**config.mk**
```make
export PLATFORM = asap7
export DESIGN_NAME = systolic_data_setup
export DESIGN_NICKNAME = d
export VERILOG_FILES = /design/src/rtl/vTPU_pkg.sv /design/src/rtl/skew_delay_line.sv /design/src/rtl/systolic_data_setup.sv
export SDC_FILE = /design/constraint.sdc
export NUM_CORES = 1
export LEC_CHECK = 0
export BUFFER_PORTS_ARGS = -buffer_cell BUFx4_ASAP7_75t_R
export CORE_MARGIN = 1.2
export CORE_UTILIZATION = 32
export CORNER = BC
export CTS_CLUSTER_DIAMETER = 30
export CTS_CLUSTER_SIZE = 40
export DETAILED_ROUTE_END_ITERATION = 7
export SYNTH_ARGS = -nofsm -noshare
export SYNTH_HDL_FRONTEND = slang
export SYNTH_SLANG_ARGS = --single-unit
```
**constraint.sdc**
```tcl
# times in ps, capacitances in fF
create_clock -name clk -period 490 [get_ports clk]
set_input_delay 73.5 -clock clk [delete_from_list [all_inputs] [get_ports clk]]
set_output_delay 73.5 -clock clk [all_outputs]
set_load 1 [all_outputs]
```
**src/rtl/vTPU_pkg.sv**
```systemverilog
// Shared vTPU types: the sign-extended byte element and the input-skew FSM states.
package vTPU_pkg;

    localparam int unsigned BYTE_WIDTH          = 8;
    localparam int unsigned EXTENDED_BYTE_WIDTH = BYTE_WIDTH + 1;

    typedef logic [EXTENDED_BYTE_WIDTH-1:0] EXTENDED_BYTE_TYPE;

    typedef enum logic [1:0] {
        IDLE   = 2'd0,
        STREAM = 2'd1,
        DRAIN  = 2'd2
    } SETUP_STATE_TYPE;

endpackage

```
**src/rtl/skew_delay_line.sv**
```systemverilog
// Per-row delay line of DEPTH stages carrying element data and a valid flag.
module skew_delay_line
    import vTPU_pkg::*;
#(
    parameter int unsigned DEPTH = 1
) (
    input  logic              clk,
    input  logic              reset,
    input  logic              i_enable,
    input  logic              i_valid,
    input  EXTENDED_BYTE_TYPE i_data,
    output EXTENDED_BYTE_TYPE o_data,
    output logic              o_valid
);

    EXTENDED_BYTE_TYPE r_data  [DEPTH];
    logic              r_valid [DEPTH];

    // Bubbles enter as zero data with valid low so the wavefront keeps its alignment.
    always_ff @(posedge clk) begin
        if (reset) begin
            for (int i = 0; i < int'(DEPTH); i++) begin
                r_data[i]  <= '0;
                r_valid[i] <= 1'b0;
            end
        end else if (i_enable) begin
            r_valid[0] <= i_valid;
            r_data[0]  <= i_valid ? i_data : '0;
            for (int i = 1; i < int'(DEPTH); i++) begin
                r_valid[i] <= r_valid[i-1];
                r_data[i]  <= r_data[i-1];
            end
        end
    end

    assign o_valid = r_valid[DEPTH-1];
    assign o_data  = r_valid[DEPTH-1] ? r_data[DEPTH-1] : '0;

endmodule

```
**src/rtl/systolic_data_setup.sv**
```systemverilog
// Input skew stage for the MACC array: row r sees each accepted vector r enabled cycles later.
module systolic_data_setup
    import vTPU_pkg::*;
#(
    parameter int unsigned MATRIX_WIDTH = 4
) (
    input  logic                                 clk,
    input  logic                                 reset,
    input  logic                                 enable,
    input  logic                                 in_valid,
    input  logic                                 in_last,
    input  EXTENDED_BYTE_TYPE [MATRIX_WIDTH-1:0] in_data,
    output logic                                 in_ready,
    output EXTENDED_BYTE_TYPE [MATRIX_WIDTH-1:0] out_data,
    output logic              [MATRIX_WIDTH-1:0] out_valid,
    output logic                                 busy,
    output logic                                 done
);

    localparam int unsigned CNT_W    = $clog2(MATRIX_WIDTH) + 1;
    localparam int unsigned LAST_CNT = (MATRIX_WIDTH > 1) ? MATRIX_WIDTH - 2 : 0;

    SETUP_STATE_TYPE  r_state;
    SETUP_STATE_TYPE  w_state_next;
    logic [CNT_W-1:0] r_drain_cnt;
    logic [CNT_W-1:0] w_drain_cnt_next;
    logic             r_done;
    logic             w_done_set;
    logic             w_accept;

    // State register; everything holds while the array is stalled.
    always_ff @(posedge clk) begin
        if (reset) begin
            r_state     <= IDLE;
            r_drain_cnt <= '0;
        end else if (enable) begin
            r_state     <= w_state_next;
            r_drain_cnt <= w_drain_cnt_next;
        end
    end

    // Next state: drain lasts MATRIX_WIDTH-1 enabled edges after the last accept.
    always_comb begin
        w_state_next     = r_state;
        w_drain_cnt_next = r_drain_cnt;
        w_done_set       = 1'b0;
        unique case (r_state)
            IDLE, STREAM: begin
                if (w_accept) begin
                    w_drain_cnt_next = '0;
                    if (in_last) begin
                        if (MATRIX_WIDTH == 1) begin
                            w_state_next = IDLE;
                            w_done_set   = 1'b1;
                        end else begin
                            w_state_next = DRAIN;
                        end
                    end else begin
                        w_state_next = STREAM;
                    end
                end
            end
            DRAIN: begin
                if (r_drain_cnt == CNT_W'(LAST_CNT)) begin
                    w_state_next     = IDLE;
                    w_drain_cnt_next = '0;
                    w_done_set       = 1'b1;
                end else begin
                    w_drain_cnt_next = r_drain_cnt + CNT_W'(1);
                end
            end
            default: begin
                w_state_next     = IDLE;
                w_drain_cnt_next = '0;
            end
        endcase
    end

    // Outputs decoded from state; ready never looks at in_valid.
    always_comb begin
        in_ready = enable && (r_state != DRAIN);
        busy     = (r_state != IDLE);
        w_accept = in_valid && in_ready;
    end

    // done rises with the last element on the final row and holds through a stall.
    always_ff @(posedge clk) begin
        if (reset) begin
            r_done <= 1'b0;
        end else if (enable) begin
            r_done <= w_done_set;
        end
    end

    assign done = r_done;

    for (genvar r = 0; r < int'(MATRIX_WIDTH); r++) begin : g_row
        skew_delay_line #(
            .DEPTH(r + 1)
        ) u_skew (
            .clk     (clk),
            .reset   (reset),
            .i_enable(enable),
            .i_valid (w_accept),
            .i_data  (in_data[r]),
            .o_data  (out_data[r]),
            .o_valid (out_valid[r])
        );
    end

endmodule

```
# Word level (Yosys, flattened, before mapping)
# Memories as Yosys holds them, arrays and structs flattened.
# Cells that the tools add are included.
totals:
  reg_bits: 6
  ramBits: 100
  inputBits: 41
  output_inout_bits: 43
  elab_cells: 89
  n_memories: 8
mem_list:
  columns: ["name", "depth", "word_bits", "rd", "rd_ports_with_merged_regs", "write_ports", "line", "source"]
  rows:
  - ["g_row[3].u_skew.r_data", 4, 9, 4, 0, 4, "skew_delay_line.sv:16", "EXTENDED_BYTE_TYPE r_data [DEPTH];"]
  - ["g_row[2].u_skew.r_data", 3, 9, 3, 0, 3, "skew_delay_line.sv:16", null]
  - ["g_row[1].u_skew.r_data", 2, 9, 2, 0, 2, "skew_delay_line.sv:16", null]
  - ["g_row[0].u_skew.r_data", 1, 9, 1, 0, 1, "skew_delay_line.sv:16", null]
  - ["g_row[3].u_skew.r_valid", 4, 1, 4, 0, 4, "skew_delay_line.sv:17", "logic r_valid [DEPTH];"]
  - ["g_row[2].u_skew.r_valid", 3, 1, 3, 0, 3, "skew_delay_line.sv:17", null]
  - ["2 more memories", null, null, null, null, null, null, null]
classes:
  addsub: 1
  n_eq_ne: 6
  muxes: 44
  bitwise_logic: 18
  n_reduce_logical: 9
ops:
  columns: ["operator", "count"]
  rows:
  - ["9-bit 2-to-1 mux", 18]
  - ["1-bit 2-to-1 mux", 19]
  - ["1-bit OR", 18]
  - ["9-bit OR reduction", 1]
  - ["2-bit 2-to-1 mux", 3]
  - ["3-bit 2-to-1 mux", 2]
  - ["3-bit one-hot mux with 2 select lines", 1]
  - ["2-bit != test, second input constant", 2]
  - ["2-bit one-hot mux with 2 select lines", 1]
  - ["3-bit by 1-bit adder with 3-bit output, second input constant", 1]
  - ["3-bit by 2-bit == test with 1-bit output, second input constant", 1]
  - ["3-bit AND reduction", 1]
  - ["2-bit by 1-bit == test with 1-bit output, second input constant", 1]
  - ["2-bit == test, second input constant", 1]
  - ["1-bit logical AND", 2]
  - ["2-bit zero test", 1]
  - ["2-bit by 1-bit != test with 1-bit output, second input constant", 1]
  - ["2-bit AND reduction", 1]
  - ["2-bit nonzero test", 1]
  - ["2-bit OR reduction", 1]
  - ["1-bit OR reduction", 1]

# Longest topological paths before layout
# Gate-level depths: netlist (run 1).
logic_depth:
  depth_word: 5
  ltp_mapped: 6
  depth_no_buf: 4

# Hierarchy
# A second synthesis (run 1) with hierarchy kept.
unflattened:
  hier_cells: 525
  hier_area_um2: 68.030
by_module_without_submodules:
  columns: ["mod", "instances", "cells_each", "area_each_um2", "seq_area_each_um2"]
  rows:
  - ["skew_delay_line at g_row[3].u_skew", 1, 185, 24.247, 11.664]
  - ["skew_delay_line at g_row[2].u_skew", 1, 142, 18.823, 8.748]
  - ["skew_delay_line at g_row[1].u_skew", 1, 98, 12.685, 5.832]
  - ["skew_delay_line at g_row[0].u_skew", 1, 55, 7.028, 2.916]
  - ["systolic_data_setup", 1, 45, 5.249, 1.750]

# Least setup slack after synthesis (run 1)
# OpenSTA, ideal clock, no wires.
synth_path:
  path_kind: "input -> output"
  start: "input enable"
  end: "output in_ready"
  t_arrival_ps: 146.4
  required_ps: 416.5
  setup_slack_ps: 270.1
  cell_stages: 4
  n_path_buf: 3
  cell_sequence: "BUFx3 BUFx3 BUFx2 AND2x2"
synth_between:
  elab_chain_len: 1
synth_lines:
  columns: ["item", "line", "source"]
  rows:
  - ["from (decl)", "systolic_data_setup.sv:9", "input logic enable,"]
  - ["1-bit logical AND", "systolic_data_setup.sv:81", "in_ready = enable && (r_state != DRAIN);"]
  - ["to (decl)", "systolic_data_setup.sv:13", "output logic in_ready,"]
# Every way passes these cells.

==> reports/results.txt, run 1 <==
Antenna Nets Post-Route -> 0
P_leak -> 41.74 nW
Worst hold path type -> input pin to flop
Slowest CP cell -> DFFHQNx1
Post-Syn Area -> 60.27 µm²
Post-CTS Setup Bufs -> 0
CTS Buffer Depth -> 2
Hold endpoint -> r_drain_cnt[1]
Critical Path End Type -> output pin
Reg clk slew, reported paths -> 21 ps
Flop2flop setup slack -> 301 ps
Worst-case hold slack -> 35.54 ps
Final setup TNS -> 0 ps
Starting density of the core -> 32.68%
Warnings from Yosys -> 1
Kind of cell adding the most delay to the critical path -> flip-flops
Routed wire length -> 1094 µm
Post-Syn Instances -> 458
RSZ-0062 raised after global routing -> no
CP required -> 417 ps
WL per Instance -> 1.762 µm
Antenna Cells -> 0
Fraction of layout cells with a size suffix above 1 -> 36.28%
Die Y -> 16.12 µm
Total gr overflow -> 0
Setup-failing EPs final -> 0
Worst R2R Path Depth -> 4
Synth unique cells -> 29
Worst Setup Path Type -> flop to output pin
Min Tclk post-route -> 243.8 ps
CP Buf/Inv Count -> 2
Clock latency on the worst-skew pair -> 49 ps
Worst VDD drop -> 2181 µV
Final hold vios -> 0
Die width -> 16.12 µm
Via/cell ratio -> 6.016
R2r endpoint -> g_row[1].u_skew.r_data[0][5]
Crit Reg-Reg Startpoint -> r_state[1]
Initial DRC Count -> 93
TritonRoute pass-1 iters -> 4
Max Slew Vio Count -> 0
Die Area -> 260.0 µm²
CP peak stage delay -> 72 ps
P_sw -> 0.1481 mW
Vias in the first global route -> 3641
P_int -> 0.4704 mW
Fillers -> 891
Avg Synthesized Cell Area -> 0.1316 µm²
Routed via count -> 3736
Pwr dens -> 8765 mW/mm²
H-tree depth -> 3
I/O pin count -> 84
Sink count of the clock tree -> 101
WHS Path Cells -> 2
Clock Power Share -> 33.4%
Commonest non-fill, non-tap cells in the layout -> DFFHQNx1 (101), INVx1 (99), BUFx4 (92), NAND2x1 (60), OA211x2 (58)
Cell taking the most area after synthesis -> DFFHQNx1
Comb pwr share -> 11.3%
Run status -> complete, no violations
# hold bufs at CTS -> 0
IO Port Bufs -> 83
Synth Flop Type -> DFFHQNx1
Num CTS Buffers -> 9
Fmax -> 4.102 GHz
Worst slew margin -> 39.92%
First-pass GRT wire length -> 1772 µm
Worst slew pin tran -> 192.3 ps
Max Cap Viol -> 0
Detailed Place HPWL -> 770.4 µm
Nets -> 557
Rows -> 50
Worst hold start -> reset
# DRC -> 0
Sequential share of power -> 55.2%
Register area share after synthesis -> 48.86%
Clock root buffer -> BUFx4
Switching Fraction -> 23.95%
Worst-path fanout max -> 11
Core area -> 184.4 µm²
GRT Total Usage -> 5.309%
Final period util -> 49.75%
Startpoint Class -> flop
Largest cells by area after synthesis -> DFFHQNx1 (49%), OA211x2 (11%), NAND2x1 (8.7%)
Syn_nets -> 499
Share of the synthesized area in the top cell type -> 48.86%
Final core utilization -> 38.26%
Crit path DAT -> 170 ps
Commonest non-fill, non-tap cell in the layout -> DFFHQNx1
Synthesis-stage register bit count -> 101
Post-CTS sizing -> 0
Async S/R FF share, synth -> 0%
Clk_skew -> 2.839 ps
Critical Path Start -> g_row[3].u_skew.r_valid[0][2]
RePlAce Congestion -> 0.5190
CTS tree -> built
Synth-to-Final Area Change -> 17.08%
Largest net degree at the start of global routing -> 77
Crit path cell chain -> INVx1, BUFx4
[cell families after synthesis]
logic type / count (synthesis) / share of synthesized area (%)
buffers and inverters: 138 / 12.87
AOI/OAI and AO/OA: 105 / 21.43
DFF: 101 / 48.86
and+or+nand+nor: 114 / 16.84
[worst max-delay path by stage]
| stage | end | slack (ps) | cells after the start |
|---|---|---|---|
| final | out_valid[2] | 246 | 2 |
| after global routing | out_valid[2] | 235 | 2 |
| after CTS | in_ready | 234 | 3 |
| after detailed placement | g_row[1].u_skew.r_data[0][5] | 194 | 3 |
| after global placement | g_row[3].u_skew.r_data[0][7] | 197 | 3 |
| after floorplan | in_ready | 270 | 4 |
[stage by stage]
stage | setup WS, ps | std cells | area (µm²) | power (mW)
floorplan | 270.1 | 458 | 60.27 | 0.4053
global placement | 197.4 | 605 | 68.48 | 0.4234
detailed placement | 193.9 | 605 | 68.48 | 0.4239
CTS | 233.9 | 621 | 70.57 | 0.6215
global route | 234.6 | 621 | 70.57 | 0.6352
finish | 246.2 | 621 | 70.57 | 0.6185
[cells in the mapped netlist, types with 2 or more instances]
| cell | number |
|---|---|
| DFFHQNx1 | 101 |
| INVx1 | 99 |
| NAND2x1 | 60 |
| OA211x2 | 58 |
| NOR2x1 | 40 |
| BUFx2 | 26 |
| AO22x2 | 20 |
| AO22x1 | 16 |
| BUFx3 | 8 |
| AO21x1 | 5 |
| AND2x2 | 3 |
| AND3x1 | 3 |
| BUFx12f | 2 |
| OA21x2 | 2 |
[power groups by stage]
stage                     Sequential [mW]  Clock (mW)  Combinational, mW
after floorplan                     0.349           0             0.0560
after global placement              0.354           0             0.0694
after detailed placement            0.354           0             0.0699
after CTS                           0.342       0.209             0.0703
after global routing                0.343       0.218             0.0743
final                               0.342       0.207             0.0701
[sequential cells by signal (all words and copies together), names as in the netlist]
signal and flops:
done 1, g_row.u_skew.r_valid 5, r_state 2, r_drain_cnt 3, g_row.u_skew.r_data 90
[area by class of cell]
cell class                      instances  area [µm²]  area share, %
Clock inverter                          1     0.07290         0.1033
Timing Repair Buffer                   84       8.558          12.13
Tap cell                              100       2.916          4.132
Clock buffer                           15       2.012          2.851
Multi-Input combinational cell        219       23.07          32.69
Inverter                              101       4.491          6.364
Sequential cell                       101       29.45          41.74
[per-layer routing]
layer  wire length, µm  global-route usage [%]  vias to the layer above
M1                   -                       -                     1572
M2                 497                   12.59                     1948
M3                 476                   9.483                      163
M4                  74                   1.988                       53
M5                  46                   2.036                        0
M6                   0                       0                        0
M7                   0                       0                        -
Power figures use the tool's default switching activity.
==> inputs of run 2 (changes only) <==
==> constraint.sdc (replaced) <==
# times in ps, capacitances in fF
create_clock -name clk -period 225 [get_ports clk]
set_input_delay 33.75 -clock clk [delete_from_list [all_inputs] [get_ports clk]]
set_output_delay 33.75 -clock clk [all_outputs]
set_load 1 [all_outputs]
==> run 2 against run 1 <==
Net effect:
- sequential share of layout area is 1.8 points lower
- non-clock buffer count grew 44
- critical path depth is the same
- worst setup slack lost 230 ps
- total power grew 110%
- critical endpoint is now out_data[9]
==> reports/results.txt, run 2 (synthesis results as in run 1) <==
CP required -> 191 ps
Fraction of layout cells with a size suffix above 1 -> 41.24%
Largest net degree at the start of global routing -> 58
Antenna Cells -> 0
RSZ-0062 raised after global routing -> no
GRT Total Usage -> 5.224%
Rows -> 50
Detailed Place HPWL -> 767.9 µm
Min Tclk post-route -> 205.2 ps
Post-CTS Setup Bufs -> 0
Sink count of the clock tree -> 101
Routed wire length -> 1075 µm
WL per Instance -> 1.617 µm
Starting density of the core -> 32.68%
I/O pin count -> 84
Commonest non-fill, non-tap cell in the layout -> DFFHQNx1
Setup-failing EPs final -> 0
Fmax -> 4.873 GHz
Clock latency on the worst-skew pair -> 51 ps
Total gr overflow -> 0
Max Slew Vio Count -> 0
Final period util -> 91.20%
Max reg flops -> 90
Die width -> 16.12 µm
Vias in the first global route -> 3998
# hold bufs at CTS -> 37
Startpoint Class -> flop
Antenna Nets Post-Route -> 0
Nets -> 601
Top Registers -> g_row.u_skew.r_data (90), g_row.u_skew.r_valid (5), r_drain_cnt (3)
R2r endpoint -> g_row[3].u_skew.r_data[0][1]
Flop2flop setup slack -> 55 ps
Critical Path End Type -> output pin
IO Port Bufs -> 83
Max Cap Viol -> 0
Clk_skew -> 4.293 ps
Worst slew margin -> 70.34%
CTS tree -> built
Run status -> complete, no violations
Via/cell ratio -> 5.874
Synth-to-Final Area Change -> 22.30%
Worst slew pin tran -> 94.92 ps
Crit Reg-Reg Startpoint -> r_state[1]
Fillers -> 927
Routed via count -> 3906
Core area -> 184.4 µm²
Final setup TNS -> 0 ps
Worst Setup Path Type -> flop to output pin
Pwr dens -> 17430 mW/mm²
Critical Path Start -> g_row[2].u_skew.r_valid[0][1]
Commonest non-fill, non-tap cells in the layout -> DFFHQNx1 (101), INVx1 (99), BUFx4 (92), NAND2x1 (60), OA211x2 (58)
WHS Path Cells -> 3
Reg clk slew, reported paths -> 23 ps
Routed M2 length -> 467 µm
Pre-CTS setup slack -> 56.08 ps
Crit path DAT -> 171 ps
Worst VDD drop -> 3611 µV
TritonRoute pass-1 iters -> 4
P_leak -> 43.46 nW
First-pass GRT wire length -> 1785 µm
Worst R2R Path Depth -> 5
Hold endpoint -> r_drain_cnt[1]
Clock root buffer -> BUFx4
# DRC -> 0
M3 wire length -> 476 µm
Initial DRC Count -> 90
CTS Buffer Depth -> 2
RePlAce Congestion -> 0.5155
Die Area -> 260.0 µm²
Worst hold path type -> input pin to flop
Die Y -> 16.12 µm
Biggest register -> g_row.u_skew.r_data
Worst hold start -> reset
Final hold vios -> 0
Worst-path fanout max -> 11
M4 Wirelength -> 81 µm
Post-CTS sizing -> 0
Num CTS Buffers -> 9
Slack of the critical path -> 19.80 ps
H-tree depth -> 3
## run 2: cell types whose count changed in the layout (fill, tap and decap cells not counted)
| cell | before | now |
|---|---|---|
| BUFx2 | 1 | 37 |
| BUFx3 | 1 | 6 |
| BUFx4f | 3 | 1 |
| BUFx6f | 0 | 2 |
| INVx3 | 1 | 3 |
| INVx5 | 1 | 3 |
| BUFx12 | 1 | 0 |
| BUFx24 | 1 | 0 |
| CKINVDCx6p67 | 0 | 1 |
## run 2: routing by layer
| layer | track usage, % | vias up | share of wire [%] |
|---|---|---|---|
| M7 | 0 | - | 0 |
| M6 | 0 | 0 | 0 |
| M5 | 2.161 | 0 | 4.6 |
| M4 | 2.167 | 51 | 7.5 |
| M3 | 9.782 | 164 | 44 |
| M2 | 11.53 | 2031 | 43 |
| M1 | - | 1660 | - |
## run 2: layout make-up
type	count	area (µm²)	share of cell area, %
flip-flops and latches	101	29.45	39.95
repair buffers	128	11.98	16.26
clock buffers	10	1.035	1.404
clock inverters	6	0.7727	1.048
well taps	100	2.916	3.956
multi-input cells	219	23.07	31.29
inverters	101	4.491	6.092
## run 2: worst max path at each step
stage,to,cells past startpoint
2_1_floorplan,g_row[0].u_skew.r_data[0][0],6
3_3_place_gp,g_row[3].u_skew.r_data[2][4],4
3_5_place_dp,g_row[3].u_skew.r_data[0][2],5
4_1_cts,out_valid[2],2
5_1_grt,out_valid[1],2
6_report,out_data[9],2
## run 2: report_power, final
part | total [mW] | internal [mW] | switching (mW)
Clock | 0.375 | 0.127 | 0.247
Sequential | 0.744 | 0.711 | 0.0326
Combinational | 0.166 | 0.0981 | 0.0680
Total | 1.28 | 0.937 | 0.348
## run 2: critical path: stages, from the launching register on
cell      delay [ps]
DFFHQNx1          77
NOR2x1            18
BUFx4             23
## run 2: through the flow
step                hold WS, ps  total power, mW  instance area [µm²]  utilization (%)  instances
finish                    7.157            1.285                73.72            39.97        665
global route              4.594            1.327                73.72            39.97        665
CTS                       5.006            1.295                73.72            39.97        665
detailed placement        46.87           0.9236                69.21            37.53        612
global placement          46.97           0.9227                69.21            37.53        612
floorplan                 36.22           0.8825                60.27                -        458
==> inputs of run 3 (changes only) <==
==> constraint.sdc (replaced) <==
# times in ps, capacitances in fF
create_clock -name clk -period 260 [get_ports clk]
set_input_delay 39 -clock clk [delete_from_list [all_inputs] [get_ports clk]]
set_output_delay 39 -clock clk [all_outputs]
set_load 1 [all_outputs]
==> run 3 against run 2 <==
Net effect:
- via count down 3.4%
- sequential cell count did not move
- first-iteration DRC count decreased by 1.1%
- routed wire length increased by 0.84%
- combinational power shrank 21%
- sequential power shrank 13%
- clock skew down 1.1 ps
- largest cell class unchanged
- critical path depth stayed put
- register-to-register slack gained 15 ps
==> reports/results.txt, run 3 (synthesis results as in run 1) <==
Run status -> complete, no violations
Final hold vios -> 0
Sink count of the clock tree -> 101
Final setup TNS -> 0 ps
Post-CTS Setup Bufs -> 0
# hold bufs at CTS -> 1
WL per Instance -> 1.734 µm
Commonest non-fill, non-tap cell in the layout -> DFFHQNx1
Max Cap Viol -> 0
Reg clk slew, reported paths -> 22 ps
Total gr overflow -> 0
Placed Cells -> 608
Biggest register -> g_row.u_skew.r_data
Top Registers -> g_row.u_skew.r_data (90), g_row.u_skew.r_valid (5), r_drain_cnt (3)
Clock root buffer -> BUFx4
Die Y -> 16.12 µm
Vias in the first global route -> 3615
CTS Buffer Depth -> 2
Min Tclk post-route -> 208.1 ps
Max Slew Vio Count -> 0
Worst slew pin tran -> 121.4 ps
Via/cell ratio -> 6.035
Fraction of layout cells with a size suffix above 1 -> 36.76%
RSZ-0062 raised after global routing -> no
TritonRoute pass-1 iters -> 3
Synth-to-Final Area Change -> 17.51%
CTS tree -> built
# DRC -> 0
Num CTS Buffers -> 9
Initial DRC Count -> 89
Critical Path End Type -> output pin
H-tree depth -> 3
Largest net degree at the start of global routing -> 62
Pwr dens -> 16170 mW/mm²
Worst-path fanout max -> 11
Final period util -> 80.02%
P_leak -> 41.90 nW
GRT Total Usage -> 5.219%
Setup-failing EPs final -> 0
Die Area -> 260.0 µm²
Fmax -> 4.806 GHz
Core area -> 184.4 µm²
Commonest non-fill, non-tap cells in the layout -> DFFHQNx1 (101), INVx1 (99), BUFx4 (92), NAND2x1 (60), OA211x2 (58)
Die width -> 16.12 µm
Crit path DAT -> 169 ps
Startpoint Class -> flop
Starting density of the core -> 32.68%
Routed via count -> 3772
Max reg flops -> 90
RePlAce Congestion -> 0.5074
IO Port Bufs -> 83
Clk_skew -> 3.189 ps
Worst hold path type -> input pin to flop
Clock latency on the worst-skew pair -> 49 ps
CP required -> 221 ps
First-pass GRT wire length -> 1756 µm
Fillers -> 897
Detailed Place HPWL -> 747.3 µm
Worst VDD drop -> 4046 µV
Fin cells -> 625
Total power -> 1.145 mW
Final core utilization -> 38.40%
I/O pin count -> 84
Post-CTS sizing -> 0
Antenna Cells -> 0
Rows -> 50
Worst slew margin -> 62.06%
Routed wire length -> 1084 µm
Nets -> 561
Antenna Nets Post-Route -> 0
Worst Setup Path Type -> flop to output pin
Pre-CTS setup slack -> 62.19 ps
Slack of the critical path -> 51.94 ps
run 3: cell count changes in the layout (fill, tap and decap cells not counted):
cell          delta
BUFx2           -34
BUFx4f           +2
INVx3            -3
CKINVDCx6p67     -1
BUFx6f           -1
BUFx24           +1
INVx5            -1
BUFx3            -3
run 3: worst max-delay path, stage by stage, from the launching register on:
cell and delay (ps):
DFFHQNx1 74, NOR2x1 21, BUFx4 23
run 3: worst paths after layout:
path                                 start                             to  slack [ps]  cells after the start
min reg2reg  g_row[1].u_skew.r_valid[0][0]  g_row[1].u_skew.r_valid[0][0]          47                      2
max          g_row[3].u_skew.r_valid[0][2]                   out_data[19]          52                      2
min                             in_data[4]   g_row[0].u_skew.r_data[0][4]           5                      2
max reg2reg                     r_state[1]   g_row[1].u_skew.r_data[0][1]          70                      4
run 3: final cells by class:
cell class	count	area [µm²]	area share (%)
inverters	101	4.491	6.340
multi-input cells	219	23.07	32.56
clock buffers	15	1.852	2.614
well taps	100	2.916	4.117
repair buffers	88	8.952	12.64
flip-flops and latches	101	29.45	41.58
clock inverters	1	0.1021	0.1441
run 3: metrics by stage:
step	hold slack, ps	instance area, µm²
floorplan	41.47	60.27
global route	0.6967	70.83
CTS	3.328	70.83
detailed placement	46.14	68.80
finish	5.452	70.83
global placement	46.29	68.80
run 3: routing by layer:
metal	GRT usage (%)	routed length [µm]	vias to the layer above
M1	-	-	1580
M2	12.66	505	1974
M3	9.184	458	165
M4	1.854	75	53
M5	1.974	44	0
M6	0	0	0
M7	0	0	-
run 3: power breakdown:
group	total (mW)	switching (mW)	internal, mW
registers	0.644	0.0282	0.616
clock network	0.370	0.195	0.175
logic	0.131	0.0562	0.0752
